`src/rtl/out_packet_pkg.sv`:
```
// Shared definitions for the host-bound packet framer: FSM states, framing
// byte defaults and the packet type codes also used by the command parser and host software.
package out_packet_pkg;

  typedef enum logic [2:0] {
    IDLE,
    SYNC,
    TYPE,
    LEN,
    PAYLOAD,
    CSUM
  } state_t;

  localparam logic [7:0] SYNC_BYTE_DEFAULT = 8'h5A;
  localparam logic [7:0] PAD_BYTE_DEFAULT  = 8'h00;
  localparam int unsigned PAYLOAD_TIMEOUT_CLKS_DEFAULT = 1024;

  // Type codes agreed with the host software.
  localparam logic [7:0] PKT_TYPE_ACK    = 8'h10;
  localparam logic [7:0] PKT_TYPE_STATUS = 8'h22;
  localparam logic [7:0] PKT_TYPE_METER  = 8'h33;
  localparam logic [7:0] PKT_TYPE_ERROR  = 8'h44;

  // Byte that brings type + len + payload + csum to zero modulo 256.
  function automatic logic [7:0] csum_byte(input logic [7:0] sum);
    return ~sum + 8'd1;
  endfunction

endpackage

```
`src/rtl/out_packet_writer.sv`:
```
// Frames packet requests into SYNC/TYPE/LEN/payload/CSUM bytes for the out FIFO,
// honouring full/almost-full and padding payloads that stall too long.
module out_packet_writer
  import out_packet_pkg::*;
#(
  parameter int unsigned PAYLOAD_TIMEOUT_CLKS = PAYLOAD_TIMEOUT_CLKS_DEFAULT,
  parameter logic [7:0]  SYNC_BYTE            = SYNC_BYTE_DEFAULT,
  parameter logic [7:0]  PAD_BYTE             = PAD_BYTE_DEFAULT
) (
  input  logic       clk_24576000_i,
  input  logic       reset_i,
  input  logic       req_valid_i,
  output logic       req_ready_o,
  input  logic [7:0] req_type_i,
  input  logic [7:0] req_len_i,
  input  logic       pl_valid_i,
  output logic       pl_ready_o,
  input  logic [7:0] pl_data_i,
  output logic       done_o,
  output logic       timeout_err_o,
  output logic       wr_out_fifo_clk_o,
  output logic       wr_out_fifo_en_o,
  output logic [7:0] wr_out_fifo_data_o,
  input  logic       wr_out_fifo_full_i,
  input  logic       wr_out_fifo_afull_i
);

  localparam int TW = $clog2(PAYLOAD_TIMEOUT_CLKS + 1);
  localparam logic [TW-1:0] TMO_LAST = TW'(PAYLOAD_TIMEOUT_CLKS - 1);

  state_t        state_reg, state_next;
  logic [7:0]    type_reg, len_reg, remain_reg, csum_reg;
  logic [TW-1:0] tmo_reg;
  logic          pad_reg, done_reg, tmo_err_reg, req_ready_reg;
  logic          wr_en, pl_ready, accept;
  logic [7:0]    wr_data;

  assign accept = req_valid_i & req_ready_reg & (state_reg == IDLE);

  always_comb begin
    state_next = state_reg;
    wr_en      = 1'b0;
    wr_data    = 8'h00;
    pl_ready   = 1'b0;
    case (state_reg)
      IDLE: if (accept) state_next = SYNC;
      SYNC: begin
        wr_en   = ~wr_out_fifo_full_i;
        wr_data = SYNC_BYTE;
        if (wr_en) state_next = TYPE;
      end
      TYPE: begin
        wr_en   = ~wr_out_fifo_full_i;
        wr_data = type_reg;
        if (wr_en) state_next = LEN;
      end
      LEN: begin
        wr_en   = ~wr_out_fifo_full_i;
        wr_data = len_reg;
        if (wr_en) state_next = (len_reg == 8'd0) ? CSUM : PAYLOAD;
      end
      PAYLOAD: begin
        if (pad_reg) begin
          wr_en   = ~wr_out_fifo_full_i;
          wr_data = PAD_BYTE;
        end else begin
          pl_ready = ~wr_out_fifo_full_i;
          wr_en    = pl_valid_i & pl_ready;
          wr_data  = pl_data_i;
        end
        if (wr_en && remain_reg == 8'd1) state_next = CSUM;
      end
      CSUM: begin
        wr_en   = ~wr_out_fifo_full_i;
        wr_data = csum_byte(csum_reg);
        if (wr_en) state_next = IDLE;
      end
      default: state_next = IDLE;
    endcase
    // A mid-packet reset must not leak a partial byte into the FIFO.
    if (reset_i) begin
      wr_en    = 1'b0;
      pl_ready = 1'b0;
    end
  end

  always_ff @(posedge clk_24576000_i) begin
    if (reset_i) begin
      state_reg     <= IDLE;
      type_reg      <= 8'h00;
      len_reg       <= 8'h00;
      remain_reg    <= 8'h00;
      csum_reg      <= 8'h00;
      tmo_reg       <= '0;
      pad_reg       <= 1'b0;
      done_reg      <= 1'b0;
      tmo_err_reg   <= 1'b0;
      req_ready_reg <= 1'b0;
    end else begin
      state_reg     <= state_next;
      req_ready_reg <= (state_next == IDLE) & ~wr_out_fifo_afull_i;
      done_reg      <= (state_reg == CSUM) & wr_en;
      tmo_err_reg   <= 1'b0;
      if (accept) begin
        type_reg   <= req_type_i;
        len_reg    <= req_len_i;
        remain_reg <= req_len_i;
        csum_reg   <= 8'h00;
        tmo_reg    <= '0;
        pad_reg    <= 1'b0;
      end
      if (wr_en && (state_reg inside {TYPE, LEN, PAYLOAD}))
        csum_reg <= csum_reg + wr_data;
      if (state_reg == PAYLOAD) begin
        if (wr_en) remain_reg <= remain_reg - 8'd1;
        if (!pad_reg) begin
          if (wr_en) begin
            tmo_reg <= '0;
          end else if (!pl_valid_i && !wr_out_fifo_full_i) begin
            tmo_reg <= tmo_reg + 1'b1;
            if (tmo_reg == TMO_LAST) begin
              pad_reg     <= 1'b1;
              tmo_err_reg <= 1'b1;
            end
          end
        end
      end
    end
  end

  assign req_ready_o        = req_ready_reg;
  assign pl_ready_o         = pl_ready;
  assign done_o             = done_reg;
  assign timeout_err_o      = tmo_err_reg;
  assign wr_out_fifo_clk_o  = clk_24576000_i;
  assign wr_out_fifo_en_o   = wr_en;
  assign wr_out_fifo_data_o = wr_data;

endmodule

```
`config.mk`:
```
export PLATFORM = asap7
export DESIGN_NAME = out_packet_writer
export DESIGN_NICKNAME = d
export VERILOG_FILES = /design/src/rtl/out_packet_pkg.sv /design/src/rtl/out_packet_writer.sv
export SDC_FILE = /design/constraint.sdc
export NUM_CORES = 1
export LEC_CHECK = 0
export ABC_AREA = 0
export BUFFER_PORTS_ARGS = -buffer_cell BUFx4_ASAP7_75t_R
export CAP_MARGIN = 10
export CORE_MARGIN = 1
export CORE_UTILIZATION = 35
export CORNER = WC
export CTS_BUF_LIST = BUFx4_ASAP7_75t_R BUFx8_ASAP7_75t_R BUFx16f_ASAP7_75t_R
export DETAILED_ROUTE_END_ITERATION = 6
export GPL_TIMING_DRIVEN = 0
export PLACE_DENSITY = 0.6
export SYNTH_ARGS = -nofsm -noshare
export SYNTH_HDL_FRONTEND = slang
export SYNTH_SLANG_ARGS = --single-unit
```
`constraint.sdc`:
```
# times in ps, capacitances in fF
create_clock -name clk_24576000_i -period 730 [get_ports clk_24576000_i]
set_input_delay 73 -clock clk_24576000_i [delete_from_list [all_inputs] [get_ports clk_24576000_i]]
set_output_delay 73 -clock clk_24576000_i [all_outputs]
set_load 3 [all_outputs]
```
`asap7_excerpts/config.mk`:
```
# From asap7/config.mk (excerpt)
# The design's config.mk overrides what is set with ?=.
export DONT_USE_CELLS          = *x1p*_ASAP7* *xp*_ASAP7*
export DONT_USE_CELLS          += SDF* ICG*
export IO_PLACER_H             ?= M4
export IO_PLACER_V             ?= M5
export PLACE_DENSITY ?= 0.60
export MIN_ROUTING_LAYER       ?= M2
export MIN_CLK_ROUTING_LAYER   ?= M4
export MAX_ROUTING_LAYER       ?= M7
```
`asap7_excerpts/tech.lef`:
```
# From asap7/lef/asap7_tech_1x_201209.lef (excerpt)
LAYER M1
  TYPE ROUTING ;
  DIRECTION VERTICAL ;
  PITCH 0.036 ;
  WIDTH 0.018 ;
END M1
LAYER M2
  TYPE ROUTING ;
  DIRECTION HORIZONTAL ;
  WIDTH 0.018 ;
  PITCH 0.045 0.036 ;
END M2
LAYER M3
  TYPE ROUTING ;
  DIRECTION VERTICAL ;
  PITCH 0.036 ;
  WIDTH 0.018 ;
END M3
LAYER M4
  TYPE ROUTING ;
  DIRECTION HORIZONTAL ;
  PITCH 0.048 ;
  WIDTH 0.024 ;
END M4
LAYER M5
  TYPE ROUTING ;
  DIRECTION VERTICAL ;
  PITCH 0.048 ;
  WIDTH 0.024 ;
END M5
LAYER M6
  TYPE ROUTING ;
  DIRECTION HORIZONTAL ;
  PITCH 0.064 ;
  WIDTH 0.032 ;
END M6
LAYER M7
  TYPE ROUTING ;
  DIRECTION VERTICAL ;
  PITCH 0.064 ;
  WIDTH 0.032 ;
  TYPE ROUTING ;
  DIRECTION VERTICAL ;
END M7
# From asap7/lef/asap7sc7p5t_28_R_1x_220121a.lef (excerpt)
SITE asap7sc7p5t
  CLASS CORE ;
  SIZE 0.054 BY 0.270 ;
END asap7sc7p5t
```
`asap7_excerpts/setRC.tcl`:
```
# From asap7/setRC.tcl (excerpt)
# Resistance in kohm and capacitance in fF, per um of wire. Final timing uses extracted values instead.
set_layer_rc -layer M2 -resistance 4.62311E-02 -capacitance 1.84542E-01
set_layer_rc -layer M3 -resistance 3.63251E-02 -capacitance 1.53955E-01
set_layer_rc -layer M4 -resistance 2.03083E-02 -capacitance 1.89434E-01
set_layer_rc -layer M5 -resistance 1.93005E-02 -capacitance 1.71593E-01
set_layer_rc -layer M6 -resistance 1.18619E-02 -capacitance 1.76146E-01
set_layer_rc -layer M7 -resistance 1.25311E-02 -capacitance 1.47030E-01
set_wire_rc -signal -resistance 3.23151E-02 -capacitance 1.73323E-01
set_wire_rc -clock -resistance 5.13971E-02 -capacitance 1.44549E-01
```
`asap7_excerpts/cells.lib`:
```
/* An excerpt, not the whole library; the values are those that the flow read. It holds, for a
   selection of cell families, the type with the most total area after synthesis of run 1. All files
   have the units and conditions of the first. Other cells, attributes and tables are omitted. */
/* asap7/lib/NLDM/asap7sc7p5t_INVBUF_RVT_SS_nldm_220122.lib.gz */
library (asap7sc7p5t_INVBUF_RVT_SS_nldm_211120) {
  delay_model : table_lookup;
  capacitive_load_unit (1,ff);
  leakage_power_unit : "1pW";
  time_unit : "1ps";
  voltage_unit : "1V";
  nom_temperature : 100;
  nom_voltage : 0.63;
  operating_conditions (PVT_0P63V_100C) {
    process : 1;
    temperature : 100;
    voltage : 0.63;
  }
  cell (BUFx2_ASAP7_75t_R) {
    area : 0.0729;
    leakage_power () {
      value : 1885.9;
    }
    pin (Y) {
      direction : output;
      function : "A";
      max_capacitance : 92.16;
    }
    pin (A) {
      direction : input;
      capacitance : 0.5065;
    }
  }
}
/* asap7/lib/NLDM/asap7sc7p5t_OA_RVT_SS_nldm_211120.lib.gz */
library (asap7sc7p5t_OA_RVT_SS_nldm_211120) {
  cell (OA211x2_ASAP7_75t_R) {
    area : 0.11664;
    leakage_power () {
      value : 2244.72;
    }
    pin (Y) {
      direction : output;
      function : "(A1 * B * C) + (A2 * B * C)";
      max_capacitance : 92.16;
    }
    pin (A1) {
      direction : input;
      capacitance : 0.452518;
    }
    pin (A2) {
      direction : input;
      capacitance : 0.481403;
    }
    pin (B) {
      direction : input;
      capacitance : 0.364942;
    }
    pin (C) {
      direction : input;
      capacitance : 0.375156;
    }
  }
}
/* asap7/lib/NLDM/asap7sc7p5t_SEQ_RVT_SS_nldm_220123.lib */
library (asap7sc7p5t_SEQ_RVT_SS_nldm_220123) {
  cell (DFFHQNx1_ASAP7_75t_R) {
    area : 0.2916;
    leakage_power () {
      value : 3148.24;
    }
    pin (QN) {
      direction : output;
      function : "IQN";
      max_capacitance : 46.08;
    }
    pin (CLK) {
      direction : input;
      capacitance : 0.446638;
    }
    pin (D) {
      direction : input;
      capacitance : 0.524726;
    }
    ff (IQN,IQNN) {
      clocked_on : "CLK";
      next_state : "!D";
    }
  }
}
/* asap7/lib/NLDM/asap7sc7p5t_SIMPLE_RVT_SS_nldm_211120.lib.gz */
library (asap7sc7p5t_SIMPLE_RVT_SS_nldm_211120) {
  cell (NAND2x1_ASAP7_75t_R) {
    area : 0.08748;
    leakage_power () {
      value : 1019.9;
    }
    pin (Y) {
      direction : output;
      function : "(!A) + (!B)";
      max_capacitance : 46.08;
    }
    pin (A) {
      direction : input;
      capacitance : 0.924899;
    }
    pin (B) {
      direction : input;
      capacitance : 0.924444;
    }
  }
}
```
-- Cells and area after synthesis of run 1, for the excerpt's cell types
- cells by type (library cell ; number ; total area (um^2)):
    DFFHQNx1 ; 50 ; 14.580
    OA211x2 ; 25 ; 2.916
    NAND2x1 ; 32 ; 2.799
    BUFx2 ; 34 ; 2.479
    types not in the excerpt (30) ; 239 ; 23.649
    all cells ; 380 ; 46.423

==> results of run 1 <==
metrics by stage:
stage	utilization [%]	std cells	setup WS [ps]
finish	42.4	523	20.5
global route	42.4	523	1.53
CTS	42.3	521	0.726
detailed placement	41.0	507	10.8
global placement	41.0	507	16.2
floorplan	-	380	29.6
worst max-delay path, delay by kind of cell (launching register included):
kind / cells / cell delay [ps]
AOI/OAI and AO/OA: 3 / 120
xor gates and xnor gates: 1 / 44
adders and majority gates: 5 / 241
buffers and inverters: 2 / 94
DFF: 1 / 93
and+or+nand+nor: 2 / 90
power by group through the flow:
stage           Clock (W)  Sequential, W  Combinational (W)
2_1_floorplan  0.00000277      0.0000714          0.0000214
3_5_place_dp   0.00000495      0.0000718          0.0000290
6_report        0.0000491      0.0000689          0.0000296
5_1_grt         0.0000522      0.0000691          0.0000310
3_3_place_gp   0.00000495      0.0000718          0.0000289
4_1_cts         0.0000501      0.0000690          0.0000293
layout by cell type, fill, tap and decap left out, types with 4 or more instances in the layout:
master	count
OR2x2	10
BUFx2	39
XOR2x2	6
AOI221x1	5
AND2x2	17
AND4x1	12
AOI21x1	14
NAND2x1	32
OAI21x1	5
OR3x1	10
NOR2x1	15
XNOR2x2	8
AO32x1	6
OR4x1	4
DFFHQNx1	50
AO21x1	23
OA21x2	24
OA211x2	25
MAJx2	4
INVx1	31
BUFx4	51
AND3x1	23
layout make-up:
class | instances | share of cell area, %
Multi-Input combinational cell | 257 | 49.6
Sequential cell | 50 | 26.5
Timing Repair Buffer | 47 | 8.45
Buffer | 39 | 5.51
Tap cell | 84 | 4.45
Inverter | 34 | 2.78
Clock buffer | 9 | 1.67
Clock inverter | 3 | 1.03
cell usage after synthesis, types with 3 or more instances:
master / count
AND2x2: 17
AND3x1: 23
AND4x1: 12
AO21x1: 23
AO222x2: 3
AO32x1: 6
AOI21x1: 14
AOI221x1: 5
BUFx2: 34
DFFHQNx1: 50
INVx1: 32
MAJx2: 4
NAND2x1: 32
NOR2x1: 15
OA211x2: 25
OA21x2: 24
OAI21x1: 5
OR2x2: 10
OR3x1: 10
OR4x1: 4
XNOR2x2: 8
XOR2x2: 6
worst paths after layout:
| kind | from | end | slack, ps | cells past startpoint |
|---|---|---|---|---|
| worst max-delay path | state_reg[0]$_SDFF_PP0_ | csum_reg[6]$_SDFFE_PP0P_ | 21 | 13 |
| worst min-delay path | wr_out_fifo_afull_i | req_ready_o$_SDFF_PP0_ | 4 | 4 |
| worst min register to register | tmo_reg[5]$_SDFF_PP0_ | tmo_reg[5]$_SDFF_PP0_ | 97 | 2 |
| worst max register to register | state_reg[0]$_SDFF_PP0_ | csum_reg[6]$_SDFFE_PP0P_ | 21 | 13 |
cells by family (layout without fill, tap and decap cells):
family | after synthesis | count (layout) | share of synthesized area [%]
buf+inv | 73 | 132 | 9.80
flops | 50 | 50 | 31.4
xor+xnor | 14 | 14 | 4.84
simple gates | 128 | 128 | 25.2
fa+ha+maj | 5 | 5 | 1.57
compound gates | 110 | 110 | 27.2
per-layer routing:
| metal | vias to the layer above | wire (µm) | global-route usage, % | share of wire (%) |
|---|---|---|---|---|
| M7 | - | 0 | 0 | 0 |
| M6 | 0 | 0 | 0 | 0 |
| M5 | 0 | 27 | 1.92 | 2.7 |
| M4 | 32 | 74 | 2.63 | 7.3 |
| M3 | 157 | 488 | 13.9 | 48 |
| M2 | 1926 | 421 | 15.8 | 42 |
| M1 | 1431 | - | - | - |
repair_timing:
action                                  4_1_cts  5_1_grt
endpoints found under the setup margin        0        1
endpoints found under the hold margin         3        0
setup buffers                                 0        2
resized for setup                             0        1
hold buffers                                  3        0
==> results.tsv, run 1 <==
stage	metric	value	unit
power	combinational share of power	20.0	%
die	area of the die	183	µm²
die	row count	42	
global_route	vias in the first global route	3414	
global_route	global-route wire length before repair	1600	µm
drt	number of iterations in the first detailed-routing pass	3	
die	Core Region	130	µm²
synth	number of instances in the synthesized netlist	380	
die	starting utilization of the core area	35.8	%
synth	area share of the largest cell type after synthesis	31.4	%
cells_and_area	number of nets in the finished design	469	
timing	worst-case hold slack	4.06	ps
placed_design	final weighted congestion in routability-driven placement	0.539	
power	relative contribution of the clock network to total power	33.3	%
power	cell leakage power	802	nW
synth	async set-reset flop share out of synthesis	0	%
worst_setup_path	Max stage delay cell, worst path	DFFHQNx1	
power	internal power contribution	0.000103	W
synth	most area-hungry cell type in the Yosys netlist	DFFHQNx1	
timing	final setup violation count	0	
cells_and_area	summed area of non-filler cells in the final layout	55.0	µm²
synth	average size of a mapped cell	0.122	µm²
global_route	pin count of the biggest net entering global routing	19	
drt	detail-routed net length per standard cell	1.93	µm
global_route	global router's overall resource usage	7.03	%
drt	starting DRC count in detailed routing	104	
timing	final cycle utilization of the critical path	97.2	%
synth	distinct cell type count of the synthesized netlist	34	
cells_and_area	# fillers	663	
drt	post-detailed-route count of antenna-violating nets	0	
synth	most common flop cell mapped by yosys	DFFHQNx1	
global_route	global route total overflow	0	
power	Final Total Pwr	0.000148	W
worst_setup_path	crit path max fanout	10	
timing	minimum clock period after layout	709	ps
power	share of total power in sequential cells	46.7	%
run	# Max-Cap Violations	0	
timing	final count of pins violating max slew	0	
cells_and_area	Area Overhead vs Synth	18.5	%
timing	final number of hold-violating endpoints	0	
placed_design	Area after DPL	53.3	µm²
synth	warning count from the yosys run	1	
synth	area of the mapped netlist	46.4	µm²
cells_and_area	proportion of layout cells with a drive suffix above 1	45.6	%
clocking	clock input transition at the sequential cells of the worst setup and hold paths	50	ps
worst_hold_path	worst hold path class	primary input to flop	
status	run status	finished, final reports clean	
worst_setup_path	kind of critical path	flop to flop	
clocking	clock latency reported for the late side of the worst-skew pair	122	ps
worst_setup_path	critical-path cell list	BUFx4f -> AND4x1 -> BUFx2 -> AOI221x1 -> NAND2x1 -> FAx1 -> MAJx2 -> MAJx2 -> MAJx2 -> MAJx2 -> XNOR2x2 -> OA211x2 -> AOI211x1	
timing	sum of negative setup slack	0	ps
drt	number of vias after detailed routing	3546	
die	I/O Pins	44	
synth	Synth Register Bits	50	
synth	Synth Net Count	411	
synth	Area contributors post-synth	DFFHQNx1 (31%), OA211x2 (6.3%), NAND2x1 (6.0%), BUFx2 (5.3%), OA21x2 (5.3%)	
drt	DRC violation count after routing	0	
timing	setup repair after global routing missed its margin	false	
worst_setup_path	required time reported for the critical path endpoint	827	ps
cells_and_area	sequential cell area	14.6	µm²
placed_design	detailed-placement wirelength estimate	768	µm
worst_setup_path	Worst path most repeated cell	MAJx2	
timing	highest achievable clock rate	1410	MHz
synth	sequential-to-total area share from yosys stat	31.4	%
timing	setup clock skew after layout	7.06	ps
worst_setup_path	worst path arrival time	807	ps
cells_and_area	area occupied by multi-input gates	27.3	µm²
placed_design	number of I/O port buffers	43	
drt	Routed WL	1010	µm
die	Die Ht	13.5	µm
timing	actual transition at the worst max-transition pin	135	ps
die	die span in x	13.5	µm
power	Pwr per Cell Area	2680	nW/µm²
power	switching power summed over all nets	0.0000434	W
cells_and_area	antenna diode instance count	0	
power	Peak supply drop	1.13	mV
worst_setup_path	kind of start point of the critical path	flop	
clocking	TritonCTS clock tree	built	
worst_setup_path	Worst Setup End Kind	flop	
cells_and_area	max reg flops	11	
drt	detailed-route vias per instance	6.78	
power	share of total power consumed by net switching	29.4	%
timing	Rel. slew slack	57.8	%
worst_setup_path	biggest cell delay along the critical path	93	ps
Power figures use the tool's default switching activity.
==> run 2: changes to the inputs <==
--- a/config.mk
+++ b/config.mk
@@ -14,7 +14,7 @@
 export CTS_BUF_LIST = BUFx4_ASAP7_75t_R BUFx8_ASAP7_75t_R BUFx16f_ASAP7_75t_R
 export DETAILED_ROUTE_END_ITERATION = 6
 export GPL_TIMING_DRIVEN = 0
-export PLACE_DENSITY = 0.6
+export PLACE_DENSITY_LB_ADDON = 0.08
 export SYNTH_ARGS = -nofsm -noshare
 export SYNTH_HDL_FRONTEND = slang
 export SYNTH_SLANG_ARGS = --single-unit
==> run 2 against run 1 <==
Effect of this change: register-to-register slack improved by 5 ps; clock-buffer cell count up 2; fmax rose by 0.77%; combinational power barely moved; sequential share of layout area rose by 0.13 points; utilization decreased by 0.21 points; largest power group unchanged; cell count shrank 0.57%; sequential power is essentially flat; global-route usage increased by 0.22 points; first-iteration DRC count is 59% lower; non-clock buffer count decreased by 3; critical endpoint unchanged; worst setup slack gained 5.4 ps.
==> results.tsv, run 2 (synthesized netlist as in run 1, its figures left out) <==
stage	metric	value	unit
status	run status	finished, final reports clean	
cells_and_area	max reg flops	11	
worst_hold_path	number of cells traversed by the worst hold path	3	
worst_setup_path	Reg2Reg Capture Point	csum_reg[6]$_SDFFE_PP0P_	
power	share of total power consumed by net switching	26.8	%
cells_and_area	summed area of non-filler cells in the final layout	54.7	µm²
worst_hold_path	worst hold path class	primary input to flop	
drt	starting DRC count in detailed routing	43	
global_route	vias in the first global route	3356	
cells_and_area	number of nets in the finished design	466	
power	relative contribution of the clock network to total power	35.0	%
die	row count	42	
drt	number of iterations in the first detailed-routing pass	3	
die	starting utilization of the core area	35.8	%
power	internal power contribution	0.000110	W
global_route	global router's overall resource usage	7.25	%
die	Core Region	130	µm²
worst_setup_path	kind of critical path	flop to flop	
timing	minimum clock period after layout	704	ps
global_route	M4 track demand over resource in global routing	2.32	%
clocking	buffers inserted during post-CTS setup optimization	0	
cells_and_area	most used cells in the layout excluding fill and tap cells	BUFx4 (52), DFFHQNx1 (50), BUFx2 (35)	
timing	final cycle utilization of the critical path	96.4	%
worst_hold_path	Hold Path Origin	req_len_i[0]	
cells_and_area	proportion of layout cells with a drive suffix above 1	45.2	%
drt	DRC violation count after routing	0	
power	combinational share of power	19.5	%
power	share of total power in sequential cells	45.5	%
die	Die Ht	13.5	µm
cells_and_area	Area Overhead vs Synth	17.9	%
cells_and_area	leading cell type in the layout, fill and taps excluded	BUFx4	
timing	highest achievable clock rate	1420	MHz
global_route	GRT M2 Usage	16.5	%
power	Pwr per Cell Area	2760	nW/µm²
placed_design	detailed-placement wirelength estimate	799	µm
drt	number of vias after detailed routing	3516	
global_route	Top Usage Layer GRT	M2	
die	area of the die	183	µm²
clocking	TritonCTS clock tree	built	
cells_and_area	# fillers	694	
clocking	clock input transition at the sequential cells of the worst setup and hold paths	45	ps
timing	final setup violation count	0	
worst_setup_path	worst path arrival time	805	ps
power	Peak supply drop	1.07	mV
cells_and_area	antenna diode instance count	0	
timing	final number of hold-violating endpoints	0	
drt	detailed-route vias per instance	6.76	
worst_setup_path	Worst R2R Setup Slack	26	ps
power	Final Total Pwr	0.000151	W
placed_design	final weighted congestion in routability-driven placement	0.532	
global_route	global-route wire length before repair	1640	µm
worst_setup_path	required time reported for the critical path endpoint	831	ps
clocking	clock latency reported for the late side of the worst-skew pair	120	ps
timing	final count of pins violating max slew	0	
power	cell leakage power	802	nW
drt	detail-routed net length per standard cell	2.01	µm
timing	worst-case hold slack	5.37	ps
placed_design	Area after DPL	53.3	µm²
drt	post-detailed-route count of antenna-violating nets	0	
worst_setup_path	worst r2r src	state_reg[0]$_SDFF_PP0_	
global_route	pin count of the biggest net entering global routing	16	
power	switching power summed over all nets	0.0000405	W
timing	actual transition at the worst max-transition pin	133	ps
placed_design	number of I/O port buffers	43	
worst_hold_path	worst min-delay path endpoint	len_reg[0]$_SDFFE_PP0P_	
worst_setup_path	Worst Setup End Kind	flop	
cells_and_area	core occupancy in the finished layout	42.2	%
worst_setup_path	kind of start point of the critical path	flop	
timing	setup clock skew after layout	6.22	ps
timing	Rel. slew slack	58.4	%
global_route	fraction of M3 tracks used by global routing	14.5	%
die	I/O Pins	44	
run	# Max-Cap Violations	0	
die	die span in x	13.5	µm
drt	Routed WL	1050	µm
worst_setup_path	depth of the worst register-to-register path	13	
global_route	global route total overflow	0	
timing	setup repair after global routing missed its margin	false	
timing	sum of negative setup slack	0	ps
worst_setup_path	crit path max fanout	10	
-- run 2: layout make-up --
type / instances / area, µm² / share of cell area, %
Tap cell: 84 / 2.45 / 4.47
Sequential cell: 50 / 14.6 / 26.6
Multi-Input combinational cell: 257 / 27.3 / 49.9
Inverter: 34 / 1.53 / 2.80
Buffer: 39 / 3.05 / 5.57
Clock inverter: 1 / 0.0729 / 0.133
Clock buffer: 11 / 1.34 / 2.45
Timing Repair Buffer: 44 / 4.43 / 8.10
-- run 2: per-layer routing --
| metal | share of wire, % | routed length, µm |
|---|---|---|
| M3 | 49 | 508 |
| M7 | 0 | 0 |
| M4 | 5.2 | 54 |
| M6 | 0 | 0 |
| M2 | 43 | 454 |
| M5 | 2.8 | 29 |
-- run 2: repair_timing --
action,4_1_cts,5_1_grt
gates cloned,0,0
hold endpoints to repair,2,0
gates resized for setup,1,1
endpoints found under the setup margin,1,1
hold buffers,2,0
-- run 2: how the worst max path moves through the flow --
stage	startpoint	to	slack, ps
detailed placement	state_reg[1]$_SDFF_PP0_	csum_reg[6]$_SDFFE_PP0P_	4
finish	state_reg[0]$_SDFF_PP0_	csum_reg[6]$_SDFFE_PP0P_	26
floorplan	state_reg[1]$_SDFF_PP0_	csum_reg[6]$_SDFFE_PP0P_	30
global route	state_reg[0]$_SDFF_PP0_	csum_reg[6]$_SDFFE_PP0P_	5
global placement	state_reg[1]$_SDFF_PP0_	csum_reg[6]$_SDFFE_PP0P_	4
CTS	state_reg[0]$_SDFF_PP0_	csum_reg[6]$_SDFFE_PP0P_	18
-- run 2: through the flow --
stage / worst slack (ps) / instances
2_1_floorplan: 29.6 / 380
3_3_place_gp: 4.13 / 507
3_5_place_dp: 4.04 / 507
4_1_cts: 17.8 / 520
5_1_grt: 4.55 / 520
6_report: 26.0 / 520
-- run 2: worst max-delay path, cell delays in order (launching register included) --
cell,delay (ps)
DFFHQNx1,92
BUFx4f,44
AND4x1,47
BUFx2,49
AOI221x1,48
NAND2x1,44
FAx1,49
MAJx2,59
MAJx2,47
MAJx2,45
MAJx2,43
XNOR2x2,43
OA211x2,50
AOI211x1,22
-- run 2: power by group through the flow --
stage	logic, W	registers (W)	clock network, W
2_1_floorplan	0.0000214	0.0000714	0.00000277
3_3_place_gp	0.0000294	0.0000717	0.00000495
6_report	0.0000295	0.0000689	0.0000529
4_1_cts	0.0000297	0.0000689	0.0000538
3_5_place_dp	0.0000295	0.0000717	0.00000495
5_1_grt	0.0000311	0.0000690	0.0000561
==> run 3: changes to the inputs <==
--- a/config.mk
+++ b/config.mk
@@ -5,7 +5,7 @@
 export SDC_FILE = /design/constraint.sdc
 export NUM_CORES = 1
 export LEC_CHECK = 0
-export ABC_AREA = 0
+export ABC_AREA = 1
 export BUFFER_PORTS_ARGS = -buffer_cell BUFx4_ASAP7_75t_R
 export CAP_MARGIN = 10
 export CORE_MARGIN = 1
==> run 3 against run 2 <==
Effect of this change: non-clock buffer count shrank 13; cell area grew 12%; via count grew 6.0%; hold slack lost 0.72 ps; clock skew shrank 0.80 ps; sequential power shrank 2%; clock power shrank 12%; die area grew 11%; synthesized cell count grew 18%; power shrank 8.9%; critical path depth shrank 2; cell count grew 15%; highest routed layer unchanged.
==> results.tsv, run 3 <==
stage	metric	value	unit
synth	sequential-to-total area share from yosys stat	27.7	%
global_route	fraction of M3 tracks used by global routing	14.4	%
synth	most instantiated cells after synthesis	INVx1 (75), DFFHQNx1 (50), NAND2x1 (44)	
die	Core Region	148	µm²
die	Die Ht	14.3	µm
worst_setup_path	critical-path cell list	BUFx12f -> INVx4 -> NOR2x1 -> OR3x1 -> AND2x4 -> NAND2x2 -> OA21x2 -> BUFx6f -> OA21x2 -> INVx3 -> BUFx4	
worst_setup_path	Worst path most repeated cell	OA21x2	
drt	M3 wire length	565	µm
cells_and_area	# fillers	798	
power	Pwr per Cell Area	2260	nW/µm²
power	cell leakage power	863	nW
global_route	M4 track demand over resource in global routing	2.14	%
synth	area of the mapped netlist	52.6	µm²
cells_and_area	most used cells in the layout excluding fill and tap cells	INVx1 (75), BUFx4 (50), DFFHQNx1 (49)	
die	I/O Pins	44	
placed_design	final weighted congestion in routability-driven placement	0.545	
worst_setup_path	kind of critical path	flop to output pin	
timing	highest achievable clock rate	1450	MHz
placed_design	Area after DPL	59.5	µm²
worst_setup_path	crit path max fanout	9	
worst_setup_path	worst path arrival time	615	ps
global_route	global router's overall resource usage	7.04	%
cells_and_area	Area Overhead vs Synth	16.3	%
drt	DRC violation count after routing	0	
synth	average size of a mapped cell	0.118	µm²
synth	Synth Register Bits	50	
drt	Routed WL	1120	µm
status	run status	finished, final reports clean	
cells_and_area	antenna diode instance count	0	
drt	routed length on M2	461	µm
timing	final cycle utilization of the critical path	94.3	%
timing	final setup violation count	0	
die	row count	45	
cells_and_area	summed area of non-filler cells in the final layout	61.1	µm²
drt	detail-routed net length per standard cell	1.88	µm
worst_setup_path	Bufs and invs on worst path	5	
drt	M4 routed WL	68	µm
synth	warning count from the yosys run	1	
synth	most area-hungry cell type in the Yosys netlist	DFFHQNx1	
cells_and_area	number of nets in the finished design	538	
placed_design	detailed-placement wirelength estimate	908	µm
cells_and_area	leading cell type in the layout, fill and taps excluded	INVx1	
synth	number of instances in the synthesized netlist	447	
drt	starting DRC count in detailed routing	49	
placed_design	post-placement worst setup slack	96.8	ps
die	die span in x	14.3	µm
synth	Synth Net Count	478	
global_route	Top Usage Layer GRT	M2	
global_route	global-route wire length before repair	1810	µm
worst_setup_path	biggest cell delay along the critical path	97	ps
global_route	GRT M2 Usage	15.4	%
power	Peak supply drop	0.892	mV
drt	number of vias after detailed routing	3727	
placed_design	placed cell count	579	
worst_setup_path	required time reported for the critical path endpoint	657	ps
timing	setup repair after global routing missed its margin	false	
cells_and_area	proportion of layout cells with a drive suffix above 1	32.7	%
run	# Max-Cap Violations	0	
timing	final number of hold-violating endpoints	0	
die	starting utilization of the core area	35.4	%
worst_setup_path	kind of start point of the critical path	flop	
timing	worst setup slack after layout	41.9	ps
drt	number of iterations in the first detailed-routing pass	4	
cells_and_area	max reg flops	11	
worst_hold_path	worst hold path class	primary input to flop	
placed_design	number of I/O port buffers	42	
worst_setup_path	Max stage delay cell, worst path	DFFHQNx1	
cells_and_area	post-route insts no fill	597	
power	Final Total Pwr	0.000138	W
global_route	global route total overflow	0	
timing	actual transition at the worst max-transition pin	109	ps
timing	minimum clock period after layout	688	ps
die	area of the die	203	µm²
synth	most repeated cell in the gate-level netlist after synthesis	INVx1	
clocking	clock latency reported for the late side of the worst-skew pair	119	ps
drt	post-detailed-route count of antenna-violating nets	0	
clocking	TritonCTS clock tree	built	
global_route	pin count of the biggest net entering global routing	15	
synth	distinct cell type count of the synthesized netlist	41	
worst_setup_path	cell family with most CP delay	simple AND/OR/NAND/NOR gates	
drt	detailed-route vias per instance	6.24	
global_route	vias in the first global route	3671	
synth	Area contributors post-synth	DFFHQNx1 (28%), NAND2x1 (7.3%), INVx1 (6.2%), OA21x2 (5.2%), NOR2x1 (5.0%)	
synth	async set-reset flop share out of synthesis	0	%
synth	most common flop cell mapped by yosys	DFFHQNx1	
timing	setup clock skew after layout	5.41	ps
timing	sum of negative setup slack	0	ps
worst_setup_path	Worst Setup End Kind	output pin	
timing	Rel. slew slack	65.8	%
timing	final count of pins violating max slew	0	
synth	area share of the largest cell type after synthesis	27.7	%
clocking	clock input transition at the sequential cells of the worst setup and hold paths	43	ps
-- run 3: kinds of logic (layout without fill, tap and decap cells) --
group	after synthesis	after routing	synth area share, %
xor+xnor	8	8	2.47
buf+inv	104	164	11.4
fa+ha+maj	1	1	0.388
flops	50	50	27.7
compound gates	112	112	24.0
simple gates	172	172	34.0
-- run 3: where the power goes --
group,internal [W],total [W],switching [W]
Combinational,0.0000115,0.0000241,0.0000119
Sequential,0.0000659,0.0000673,0.00000121
Clock,0.0000225,0.0000465,0.0000240
-- run 3: metal layers --
layer / part of all wire (%) / up-vias
M1: - / 1565
M2: 41 / 2004
M3: 50 / 125
M4: 6.1 / 33
M5: 2.5 / 0
M6: 0 / 0
M7: 0 / -
-- run 3: path summary, 6_finish.rpt --
path	from	end	slack (ps)	cells after the start
setup / recovery	state_reg[2]$_SDFF_PP0_	wr_out_fifo_en_o	42	11
setup reg to reg	state_reg[1]$_SDFF_PP0_	csum_reg[4]$_SDFFE_PP0P_	116	14
hold reg to reg	tmo_reg[2]$_SDFF_PP0_	tmo_reg[2]$_SDFF_PP0_	86	1
hold / removal	req_len_i[6]	len_reg[6]$_SDFFE_PP0P_	5	3
-- run 3: per-stage QoR --
step	utilization, %	hold slack, ps
2_1_floorplan	-	82.6
3_3_place_gp	40.1	86.6
3_5_place_dp	40.1	85.7
4_1_cts	41.1	3.64
5_1_grt	41.2	0.506
6_report	41.2	4.65
-- run 3: tightest hold or removal path: stages --
cell     delay (ps)
BUFx4            34
NAND2x1          25
OAI22x1          16
-- run 3: area by class of cell --
cell class                      count  area [µm²]  share of cell area (%)
Tap cell                           90        2.62                    4.29
Clock buffer                       10        1.09                    1.79
Multi-Input combinational cell    293        32.0                    52.3
Clock inverter                      1      0.0729                   0.119
Sequential cell                    50        14.6                    23.9
Buffer                             21        2.14                    3.51
Inverter                           83        3.85                    6.30
Timing Repair Buffer               49        4.77                    7.80
-- run 3: timing repair --
item | in CTS | in global routing
setup buffers | 0 | 2
resized for setup | 0 | 1
hold buffers | 6 | 0
endpoints found under the hold margin | 6 | 0
endpoints found under the setup margin | 0 | 1
